### config.mk
export PLATFORM = asap7
export DESIGN_NAME = sync_fifo_rd_stream
export DESIGN_NICKNAME = d
export VERILOG_FILES = /design/src/rtl/sync_fifo_rd_stream.sv
export SDC_FILE = /design/constraint.sdc
export NUM_CORES = 1
export LEC_CHECK = 0
export BUFFER_PORTS_ARGS = -buffer_cell BUFx4_ASAP7_75t_R
export CAP_MARGIN = 5
export CORE_ASPECT_RATIO = 0.8
export CORE_MARGIN = 1.2
export CORE_UTILIZATION = 45
export CORNER = WC
export DETAILED_ROUTE_END_ITERATION = 7
export PLACE_DENSITY = 0.68
export SYNTH_ARGS = -nofsm -noshare
export SYNTH_HDL_FRONTEND = slang
export SYNTH_SLANG_ARGS = --single-unit
### constraint.sdc
# times in ps, capacitances in fF
create_clock -name clk -period 440 [get_ports clk]
set_input_delay 66 -clock clk [delete_from_list [all_inputs] [get_ports clk]]
set_output_delay 66 -clock clk [all_outputs]
set_load 2 [all_outputs]
### src/rtl/sync_fifo_rd_stream.sv
// Read-side stream adapter for sync_fifo: issues rd_en, captures dout into a
// 2-entry prefetch buffer, presents valid/ready. Define RD_STREAM_LAST_EN for out_last.
module sync_fifo_rd_stream #(
  parameter int WIDTH     = 32,
  parameter int BURST_LEN = 4
) (
  input  logic             clk,
  input  logic             rst,
  output logic             fifo_rd_en,
  input  logic [WIDTH-1:0] fifo_dout,
  input  logic             fifo_empty,
  output logic             out_valid,
  input  logic             out_ready,
  output logic [WIDTH-1:0] out_data,
  output logic             out_last,
  output logic [1:0]       occupancy,
  output logic             err_overflow
);

  logic [WIDTH-1:0] head_q, head_d;
  logic [WIDTH-1:0] tail_q, tail_d;
  logic [1:0]       occ_q, occ_d;
  logic             infl_q, infl_d;
  logic             err_q, err_d;
  logic             pop, push;
  logic [2:0]       level;

  // Issue only if the word would still fit once everything already in flight
  // lands, counting this cycle's pop so streaming never stalls.
  always_comb begin
    pop        = (occ_q != 2'd0) && out_ready;
    push       = infl_q;
    level      = {1'b0, occ_q} + {2'b00, infl_q} - {2'b00, pop};
    fifo_rd_en = !fifo_empty && !rst && (level < 3'd2);
    infl_d     = fifo_rd_en;
    head_d     = head_q;
    tail_d     = tail_q;
    occ_d      = occ_q;
    err_d      = err_q;
    case ({push, pop})
      2'b11: begin
        if (occ_q == 2'd1) begin
          head_d = fifo_dout;
        end else begin
          head_d = tail_q;
          tail_d = fifo_dout;
        end
      end
      2'b10: begin
        if (occ_q == 2'd0) begin
          head_d = fifo_dout;
          occ_d  = 2'd1;
        end else if (occ_q == 2'd1) begin
          tail_d = fifo_dout;
          occ_d  = 2'd2;
        end else begin
          err_d = 1'b1;
        end
      end
      2'b01: begin
        if (occ_q == 2'd2) begin
          head_d = tail_q;
        end
        occ_d = occ_q - 2'd1;
      end
      default: begin
      end
    endcase
  end

  always_ff @(posedge clk) begin
    if (rst) begin
      head_q <= '0;
      tail_q <= '0;
      occ_q  <= 2'd0;
      infl_q <= 1'b0;
      err_q  <= 1'b0;
    end else begin
      head_q <= head_d;
      tail_q <= tail_d;
      occ_q  <= occ_d;
      infl_q <= infl_d;
      err_q  <= err_d;
    end
  end

  assign out_valid    = (occ_q != 2'd0);
  assign out_data     = head_q;
  assign occupancy    = occ_q;
  assign err_overflow = err_q;

`ifdef RD_STREAM_LAST_EN
  localparam int CNT_W = (BURST_LEN > 1) ? $clog2(BURST_LEN) : 1;
  localparam logic [CNT_W-1:0] LAST_BEAT = CNT_W'(BURST_LEN - 1);

  logic [CNT_W-1:0] cnt_q, cnt_d;

  always_comb begin
    cnt_d = cnt_q;
    if (pop) begin
      cnt_d = (cnt_q == LAST_BEAT) ? '0 : cnt_q + CNT_W'(1);
    end
  end

  always_ff @(posedge clk) begin
    if (rst) begin
      cnt_q <= '0;
    end else begin
      cnt_q <= cnt_d;
    end
  end

  assign out_last = out_valid && (cnt_q == LAST_BEAT);
`else
  assign out_last = 1'b0;
`endif

  // The issue rule keeps the buffer from ever overflowing.
  ovf_never: assert property (@(posedge clk) disable iff (rst)
    !(push && !pop && (occ_q == 2'd2)));
  burst_len_ok: assert property (@(posedge clk) BURST_LEN >= 1);

endmodule

# After elaboration in Yosys (flattened, before gate mapping)
# Cells that the tools add are included.
# word_totals
regBits	68
output_inout_bits	38
word_cells	45
# op_classes
addsub	3
order_cmp	1
eq_ne	10
muxes	10
n_bitwise	2
n_reduce_logical	14
# op_table
cell	count
$mux W32	5
$pmux W32 S3	1
$pmux W32 S2	1
$reduce_and A3 Y1	3
$ne A2 B2 Y1 const B	4
$eq A2 B2 Y1 const B	3
$reduce_bool A2 Y1	3
$eq A2 B1 Y1 const B	2
$mux W2	2
$pmux W2 S2	1
$add A2 B1 Y3	1
$logic_and A1 B1 Y1	3
$lt A3 B2 Y1 const B	1
$ne A3 B3 Y1 const B	1
$reduce_bool A3 Y1	1
$sub A3 B1 Y3	1
$logic_not A1 Y1	2
$logic_not A2 Y1	1
$not A1 Y1	2
$reduce_and A2 Y1	1
$sub A2 B1 Y2 const B	1

# Logic depth before layout (Yosys ltp)
# Gate-level depths: netlist of run 1.
# logic_depth
word_depth	5
depth_mapped	7
mapped_depth_nobuf	4

# Least setup slack after synthesis of run 1
# Ideal clock, no wire load.
# synth_timing
kind	reg-to-reg
start	reg occ_q[1] (netlist: occupancy[1])
end	reg tail_q[5]
setup_time_ps	26.9
t_arrival_ps	358.2
path_slack_ps	55.0
stages_incl_launch_ff	8
path_cell_list	DFFHQNx1 BUFx6f INVx5 OR4x1 NAND2x1 BUFx3 OA211x2 BUFx6f
# synth_between
elab_chain_len	5
word_cells_on_any_way	13
cone_classes	eq/ne (5); mux (3); reduce/logical (5)
# synth_rtl
element	line	text
start, declared	22	logic [1:0] occ_q, occ_d;
start signal, assigned	75	occ_q <= 2'd0;
start signal, assigned	81	occ_q <= occ_d;
$reduce_bool A2 Y1	31	pop = (occ_q != 2'd0) && out_ready;
$logic_and A1 B1 Y1	31	
$eq A2 B2 Y1	40	case ({push, pop})
$ne A2 B2 Y1 (no source line) or $reduce_bool A2 Y1 (tied branches)	-	
$reduce_and A3 Y1 (no source line)	-	
end signal, assigned	80	tail_q <= tail_d;
end, declared	21	logic [WIDTH-1:0] tail_q, tail_d;
# Several ways; a longest one is shown, not always the timed one. The select of a mux whose other input is x is not followed.
# A chain may end at the register's enable or synchronous reset.

# Worst setup path after layout of run 1
# layout_timing
start	reg occ_q[1] (netlist: occupancy[1])
end	out fifo_rd_en
# layout_between
elab_chain_len	5
word_cells_on_any_way	6
cone_classes	add/sub (2); order compare (1); reduce/logical (3)
# layout_rtl
element	line	text
branches (longest 2 deep; another with $add A2 B1 Y3)	-	
$sub A3 B1 Y3 (*)	33	level = {1'b0, occ_q} + {2'b00, infl_q} - {2'b00, pop};
$lt A3 B2 Y1 (*)	34	fifo_rd_en = !fifo_empty && !rst && (level < 3'd2);
$logic_and A1 B1 Y1 (*)	34	
end, declared	9	output logic fifo_rd_en,
# Mark *: on every way between the ends.

==> out/qor.csv, run 1 <==
stage,metric,value,unit
final_layout,design_area,59.28,um2
placed_design,dp_cells,512,
synthesis,synth-compound-area-share,0.3862,
synthesis,synthAdderAreaFrac,0,
route,num_vias,3863,
final_layout,final_util,0.5186,
sta,maxSlewViolCount,0,
clock_network,numCtsBuffers,9,
global_route,grt_first_pass_wirelength,1773,um
synthesis,yosysSeqAreaShare,0.3722,
final_layout,areaGrowthSynthToFinish,11.28,%
floorplanning,num_rows,35,
critical_path,crit_arrival,371,ps
critical_path,critPathLaunch,occupancy[1],
placed_design,placed_area,56.57,um2
global_route,grt_pass1_vias,3670,
final_layout,fin_nets,493,
critical_path,cp-start-kind,register,
critical_path,endpoint_kind,output pin,
synthesis,ys_ff_latch,68,
global_route,grt_max_degree,33,
sta,tns,0,ps
synthesis,syn_avg_cell_area,0.1262,um2
floorplanning,start_util,0.4661,
sta,whs,12.88,ps
global_route,globalRouteOverflowTotal,0,
final_layout,antennaDiodeCount,0,
sta,worst_slew_pin_slew,142.3,ps
route,drc,0,
synthesis,yosys-top-cells-count,"INVx1 (102), DFFHQNx1 (68), AO21x1 (64)",
synthesis,ys_types,19,
placed_design,port_buffers,72,
floorplanning,ios,74,
final_layout,nFillCells,606,
clock_network,cts_sinks,68,
final_layout,drive_above_1_share,0.3247,
critical_path,worstPathRequired,374,ps
sta,fmaxAchievable,2290,MHz
route,ant_nets,0,
synthesis,yosys_warnings,1,
worst_hold_path,hold_start,fifo_empty,
synthesis,synth.most_common_cell,INVx1,
sta,clock_skew,6.216,ps
route,drtPass1Iterations,4,
synthesis,syn-num-nets,458,
final_layout,fin_cells,532,
route,wl_per_cell,2.068,um
clock_network,cts_max_level,3,
power,leakagePower,775.9,nW
flow_run,maxCapViolCount,0,
status,outcome,completed,
synthesis,synth_xor_area_frac,0,
floorplanning,core_area,114.3,um2
clock_network,clk_pin_slew,33,ps
synthesis,syn_inst,422,
synthesis,synth_top_area_cell,DFFHQNx1,
sta,grt_setup_unrepaired,true,
synthesis,synth_comb_area_leader,compound AO/OA/AOI/OAI gates,
power,power_density,5653,mW/mm2
critical_path,crit_path_max_fanout,6,
floorplanning,die-height,12.13,um
sta,slew_headroom,0.5554,
global_route,grt_usage,0.07686,
clock_network,clockBufferDepth,2,
power,peakVddDrop,0.002093,V
synthesis,synth_top_area_share,0.3722,
synthesis,synth.area.top_cells,"DFFHQNx1 (37%), AOI221x1 (11%), AO21x1 (11%)",
synthesis,ys.flop_type,DFFHQNx1,
clock_network,root_buffer,BUFx4,
critical_path,rr_startpoint,occupancy[1],
clock_network,clk_latency,91,ps
sta,report.final.hold_viol_count,0,
clock_network,ctsHoldBuffers,0,
synthesis,syn-cell-area,53.28,um2
critical_path,worst-setup-path-type,register to output pin,
route,drt_iter0_markers,83,
sta,fin_crit_sh,0.9924,
route,wl,1100,um
placed_design,hpwl,752.3,um
floorplanning,die_w,14.56,um
route,detail_route.vias_per_cell,7.261,
floorplanning,dieArea,176.7,um2
placed_design,gp_congestion,0.5787,
worst_hold_path,hold_class,primary input to register,
sta,layout_min_cycle_time,436.7,ps
clock_network,cts_tree,built,
synthesis,synthSimpleGateAreaFrac,0.01669,
synthesis,async_flop_share,0,
sta,finalSetupViolCount,0,
-- sequential cells by signal, summed over array words and instances (netlist names) --
register,cells
out_data,32
tail_q,32
err_overflow,1
occupancy,2
infl_q,1
-- report_power, final --
group	switching [mW]	internal (mW)	total [mW]
registers	0.00483	0.154	0.159
clock network	0.0507	0.0702	0.121
logic	0.0266	0.0280	0.0552
total	0.0821	0.252	0.335
-- worst paths after layout --
kind	end	slack, ps	depth (start not counted)
worst max-delay path	fifo_rd_en	3	5
worst min-delay path	infl_q	13	3
worst max register to register	tail_q[5]	10	7
worst min register to register	out_data[1]	79	1
-- layout by cell type, fill, tap and decap left out --
master and count:
BUFx6f 3, BUFx2 14, BUFx24 1, INVx2 1, AOI21x1 6, TIELOx1 1
NAND2x1 2, OR3x1 2, BUFx4 80, AO221x1 4, BUFx10 2, NOR2x1 1
BUFx4f 2, AO21x1 64, OA211x2 32, INVx3 1, AOI221x1 28, INVx1 101
DFFHQNx1 66, DFFHQNx2 2, INVx5 1, OA21x2 5, BUFx3 6, AND3x1 4
OR4x1 1, AO32x1 32
-- worst max-delay path, stage by stage, from the launching register on --
cell	delay, ps
DFFHQNx2	94
BUFx6f	31
OA21x2	41
OA21x2	41
AND3x1	44
BUFx6f	29
-- through the flow --
step	setup WS [ps]	power (mW)
finish	3.339	0.3351
global route	-9.577	0.3442
CTS	-1.067	0.3363
detailed placement	43.62	0.2193
global placement	48.08	0.2190
floorplan	54.97	0.2014
-- metal layers --
| layer | vias to the layer above | routed length [um] | global-route usage |
|---|---|---|---|
| M7 | - | 0 | 0 |
| M6 | 0 | 0 | 0 |
| M5 | 4 | 54 | 0.02779 |
| M4 | 57 | 119 | 0.03018 |
| M3 | 287 | 504 | 0.1460 |
| M2 | 2011 | 421 | 0.1731 |
| M1 | 1504 | - | - |
-- logic make-up (layout without fill, tap and decap cells) --
kind of cell    count (synthesis)  in the layout
buf+inv                       172            212
compound gates                171            171
flops                          68             68
simple gates                   10             10
other cells                     1              1
-- repair_timing --
action	in CTS	in global routing
setup endpoints to repair	1	60
setup buffers	3	1
resized for setup	8	5
gates cloned	0	0
pin swaps	1	1
-- final cells by class --
type | instances | area (um2) | area share
clock inverter | 1 | 0.07290 | 0.001230
multi-input combinational | 181 | 21.46 | 0.3620
tie | 1 | 0.04374 | 0.0007378
timing repair buffer | 93 | 9.156 | 0.1545
sequential | 68 | 19.86 | 0.3350
tap | 70 | 2.041 | 0.03443
inverter | 103 | 4.578 | 0.07723
clock buffer | 15 | 2.070 | 0.03492
(Power assumes the default switching activity.)
==> inputs of run 2 (changes only) <==
CORE_ASPECT_RATIO = not set   (was 0.8)
RECOVER_POWER = 25   (was not set)
==> run 2 against run 1 <==
  * Combinational power grew 1%
  * Setup slack improved by 14 ps
  * Largest cell class unchanged
  * Critical endpoint unchanged
  * Sequential share of layout area decreased by 0.14 points
  * Global-route usage is essentially flat
  * Register-to-register slack better by 15 ps
==> out/qor.csv, run 2 (same netlist as run 1, synthesis figures left out) <==
stage,metric,value,unit
power,peakVddDrop,0.002572,V
final_layout,final_cell_mix,"INVx1 (101), BUFx4 (80), DFFHQNx1 (67), AO21x1 (64)",
floorplanning,start_util,0.4685,
critical_path,worstPathRequired,374,ps
clock_network,cts_sinks,68,
sta,slew_headroom,0.4536,
sta,clock_skew,6.001,ps
clock_network,cts_max_level,3,
sta,report.final.hold_viol_count,0,
critical_path,cp-start-kind,register,
placed_design,port_buffers,72,
sta,layout_min_cycle_time,422.8,ps
route,drtPass1Iterations,4,
global_route,grt_max_degree,36,
placed_design,placed_area,56.91,um2
critical_path,cp_top_family,flip-flops,
placed_design,hpwl,747.2,um
sta,fin_crit_sh,0.9609,
power,leakagePower,774.2,nW
route,drt_iter0_markers,144,
critical_path,crit_buf_inv,2,
sta,worst_slew_pin_slew,174.9,ps
sta,grt_setup_unrepaired,false,
final_layout,mostFrequentLayoutCell,INVx1,
critical_path,slowest_delay,94,ps
route,detail_route.vias_per_cell,7.251,
clock_network,root_buffer,BUFx4,
sta,tns,0,ps
sta,fin_ws,17.22,ps
global_route,grt_pass1_vias,3601,
sta,fmaxAchievable,2365,MHz
critical_path,crit_path_max_fanout,3,
status,outcome,completed,
power,power_density,5646,mW/mm2
floorplanning,num_rows,39,
sta,finalSetupViolCount,0,
global_route,grt_first_pass_wirelength,1773,um
route,wl,1117,um
floorplanning,dieArea,176.4,um2
route,ant_nets,0,
floorplanning,die-height,13.28,um
clock_network,clockBufferDepth,2,
critical_path,path_cells,"BUFx3, AO21x1, OA21x2, AND3x1, BUFx4f",
placed_design,dp_slack,45.47,ps
final_layout,areaGrowthSynthToFinish,11.66,%
flow_run,maxCapViolCount,0,
final_layout,antennaDiodeCount,0,
floorplanning,die_w,13.28,um
floorplanning,core_area,113.7,um2
critical_path,cp_slowest_cell,DFFHQNx1,
critical_path,endpoint_kind,output pin,
clock_network,clk_pin_slew,36,ps
final_layout,design_area,59.49,um2
final_layout,drive_above_1_share,0.3240,
sta,maxSlewViolCount,0,
worst_hold_path,hold_class,primary input to register,
clock_network,clk_latency,92,ps
placed_design,gp_congestion,0.5360,
global_route,grt_usage,0.07642,
critical_path,worst-setup-path-type,register to output pin,
floorplanning,ios,74,
route,wl_per_cell,2.065,um
final_layout,fin_nets,494,
route,num_vias,3923,
clock_network,ctsHoldBuffers,0,
clock_network,cts_tree,built,
critical_path,crit_arrival,357,ps
global_route,globalRouteOverflowTotal,0,
final_layout,final_util,0.5231,
clock_network,numCtsBuffers,9,
route,drc,0,
-- run 2: path summary, 6_finish.rpt --
check               start          end  slack [ps]  cells past startpoint
max          occupancy[0]   fifo_rd_en          17                      5
min            fifo_empty       infl_q          11                      3
min reg2reg   out_data[1]  out_data[1]          78                      1
max reg2reg  occupancy[1]   tail_q[10]          25                      6
-- run 2: per-layer routing --
metal,wire length (um),vias to the layer above,global-route usage
M5,41,0,0.02647
M1,-,1506,-
M7,0,-,0
M6,0,0,0
M4,125,51,0.02972
M2,434,2077,0.1769
M3,515,289,0.1422
-- run 2: tightest hold or removal path: stages --
cell	delay (ps)
BUFx4	27
INVx1	12
AND3x1	23
-- run 2: metrics by stage --
step	hold slack (ps)	power, mW	instances
final	10.86	0.3358	541
after global routing	5.358	0.3441	541
after CTS	8.946	0.3361	539
after detailed placement	78.71	0.2197	519
after global placement	78.30	0.2194	519
after floorplan	75.63	0.2014	422
-- run 2: power by group --
group	leakage, nW	total, mW	internal [mW]	switching [mW]
registers	180	0.159	0.154	0.00485
logic	556	0.0558	0.0283	0.0269
clock network	38.8	0.121	0.0662	0.0550
total	774	0.336	0.248	0.0868
-- run 2: cell type report --
class	count	area [um2]
multi-input cells	181	21.46
clock buffers	13	1.837
clock inverters	3	0.2770
tie cells	1	0.04374
flip-flops and latches	68	19.84
repair buffers	94	9.171
well taps	78	2.274
inverters	103	4.578
fillers	613	54.24
-- run 2: what timing repair did --
action / 4_1_cts / 5_1_grt
setup endpoints to repair: 2 / 1
setup buffers: 4 / 2
resized for setup: 0 / 1
gates cloned: 0 / 0
==> inputs of run 3 (changes only) <==
CELL_PAD_IN_SITES_DETAIL_PLACEMENT = 1   (was not set)
CELL_PAD_IN_SITES_GLOBAL_PLACEMENT = 1   (was not set)
CORE_MARGIN = not set   (was 1.2)
CORE_UTILIZATION = 44   (was 45)
PLACE_DENSITY = not set   (was 0.68)
PLACE_DENSITY_LB_ADDON = 0.1   (was not set)
==> run 3 against run 2 <==
  * Global-route usage up 1.1 points
  * Sequential share of layout area is 0.20 points higher
  * Sequential power about the same
  * Via count is 2.1% higher
  * Non-clock buffer count grew 2
  * Cell area down 0.59%
  * Setup slack lost 7.0 ps
  * Total power down 8.2%
  * Clock power is 23% lower
  * Hold slack improved by 4.9 ps
  * Largest cell class unchanged
  * Largest power group unchanged
==> out/qor.csv, run 3 (same netlist as run 1, synthesis figures left out) <==
stage,metric,value,unit
sta,grt_setup_unrepaired,false,
critical_path,endpoint_kind,output pin,
placed_design,hpwl,788.1,um
route,drtPass1Iterations,4,
status,outcome,completed,
clock_network,numCtsBuffers,9,
critical_path,critPathLaunch,occupancy[1],
global_route,grt_usage,0.08735,
critical_path,cp-start-kind,register,
critical_path,crit_buf_inv,2,
final_layout,final_cell_mix,"INVx1 (101), BUFx4 (81), DFFHQNx1 (67), AO21x1 (64)",
global_route,grt_max_degree,29,
route,ant_nets,0,
placed_design,gp_congestion,0.5167,
final_layout,mostFrequentLayoutCell,INVx1,
power,combinationalPowerShare,0.180,
critical_path,worstRegToRegCells,7,
clock_network,clockBufferDepth,2,
sta,report.final.hold_viol_count,0,
clock_network,root_buffer,BUFx4,
floorplanning,num_rows,40,
sta,layout_min_cycle_time,429.8,ps
critical_path,worst-setup-path-type,register to output pin,
floorplanning,core_area,118.4,um2
floorplanning,ios,74,
sta,slew_headroom,0.5206,
sta,fin_ws,10.23,ps
final_layout,nFillCells,849,
critical_path,crit_end,fifo_rd_en,
final_layout,areaGrowthSynthToFinish,11.00,%
power,peakVddDrop,0.002143,V
power,power_density,5213,mW/mm2
route,num_vias,4004,
global_route,grt_pass1_vias,3933,
final_layout,drive_above_1_share,0.3269,
power,clockPowerShare,0.304,
power,leakagePower,763.8,nW
critical_path,cp_slowest_cell,DFFHQNx2,
critical_path,reg2reg_to,out_data[15],
critical_path,path_cells,"BUFx6f, AO21x1, OA21x2, AND3x1, BUFx4",
clock_network,clk_pin_slew,31,ps
route,drt_iter0_markers,104,
critical_path,crit_path_max_fanout,3,
final_layout,final_util,0.4995,
power,switching_share,0.2597,
floorplanning,die_w,13.00,um
critical_path,critical_path_depth,5,
global_route,globalRouteOverflowTotal,0,
floorplanning,die-height,13.00,um
sta,fin_crit_sh,0.9767,
critical_path,worstPathRequired,374,ps
critical_path,slowest_delay,105,ps
clock_network,cts_sinks,68,
critical_path,reg2reg_slack,19,ps
global_route,grt_first_pass_wirelength,1863,um
placed_design,port_buffers,72,
route,wl,1187,um
clock_network,cts_max_level,3,
critical_path,rr_startpoint,occupancy[1],
critical_path,crit_arrival,364,ps
sta,clock_skew,6.240,ps
route,drc,0,
flow_run,maxCapViolCount,0,
sta,fmaxAchievable,2327,MHz
critical_path,cp_top_family,flip-flops,
sta,finalSetupViolCount,0,
final_layout,ff_latch_area,19.84,um2
power,internal-power,0.2275,mW
clock_network,clk_latency,90,ps
floorplanning,start_util,0.4500,
worst_hold_path,hold_class,primary input to register,
final_layout,antennaDiodeCount,0,
clock_network,cts_tree,built,
sta,worst_slew_pin_slew,153.4,ps
worst_hold_path,hold_depth,3,
power,p_switching,0.08006,mW
power,power,0.3083,mW
route,detail_route.vias_per_cell,7.347,
floorplanning,dieArea,169.1,um2
final_layout,fin_nets,496,
final_layout,multi_input_area,21.46,um2
route,wl_per_cell,2.178,um
placed_design,dp_slack,37.48,ps
power,p_seq_frac,0.516,
sta,tns,0,ps
sta,maxSlewViolCount,0,
-- run 3: worst min-delay path: cells and delay by family --
family        cells  cell delay [ps]
buf+inv           2               39
simple gates      1               23
-- run 3: repair_timing --
item	4_1_cts	5_1_grt
hold buffers	0	0
endpoints found under the setup margin	1	1
resized for setup	0	1
pin swaps	0	0
gates cloned	0	0
setup buffers	5	1
-- run 3: worst min-delay path by stage --
stage	startpoint	endpoint	slack [ps]
floorplan	out_data[0]	out_data[0]	76
global placement	out_data[30]	out_data[30]	78
detailed placement	out_data[0]	out_data[0]	79
CTS	fifo_empty	infl_q	14
global route	fifo_empty	infl_q	12
finish	fifo_empty	infl_q	16
-- run 3: through the flow --
stage / std cells / hold slack [ps] / instance area [um2]
2_1_floorplan: 422 / 75.63 / 53.28
3_3_place_gp: 523 / 78.41 / 56.98
3_5_place_dp: 523 / 78.83 / 56.98
4_1_cts: 544 / 14.08 / 59.01
5_1_grt: 545 / 11.91 / 59.14
6_report: 545 / 15.77 / 59.14
-- run 3: routing by layer --
| metal | routed length (um) | GRT usage | part of all wire |
|---|---|---|---|
| M3 | 568 | 0.1759 | 0.48 |
| M6 | 0 | 0 | 0 |
| M5 | 47 | 0.03262 | 0.040 |
| M4 | 105 | 0.02273 | 0.088 |
| M2 | 466 | 0.1953 | 0.39 |
| M7 | 0 | 0 | 0 |
-- run 3: final cells by class --
class	count	area share
multi-input cells	181	0.3629
flip-flops and latches	68	0.3356
repair buffers	96	0.1575
inverters	103	0.07742
well taps	80	0.03945
clock buffers	15	0.02515
clock inverters	1	0.001233
tie cells	1	0.0007396
-- run 3: power groups by stage --
stage                     logic (mW)  clock network, mW  registers [mW]
after floorplan               0.0378                  0           0.164
after global placement        0.0546                  0           0.165
after detailed placement      0.0550                  0           0.165
after CTS                     0.0558             0.0947           0.159
after global routing          0.0585             0.0997           0.159
final                         0.0554             0.0937           0.159
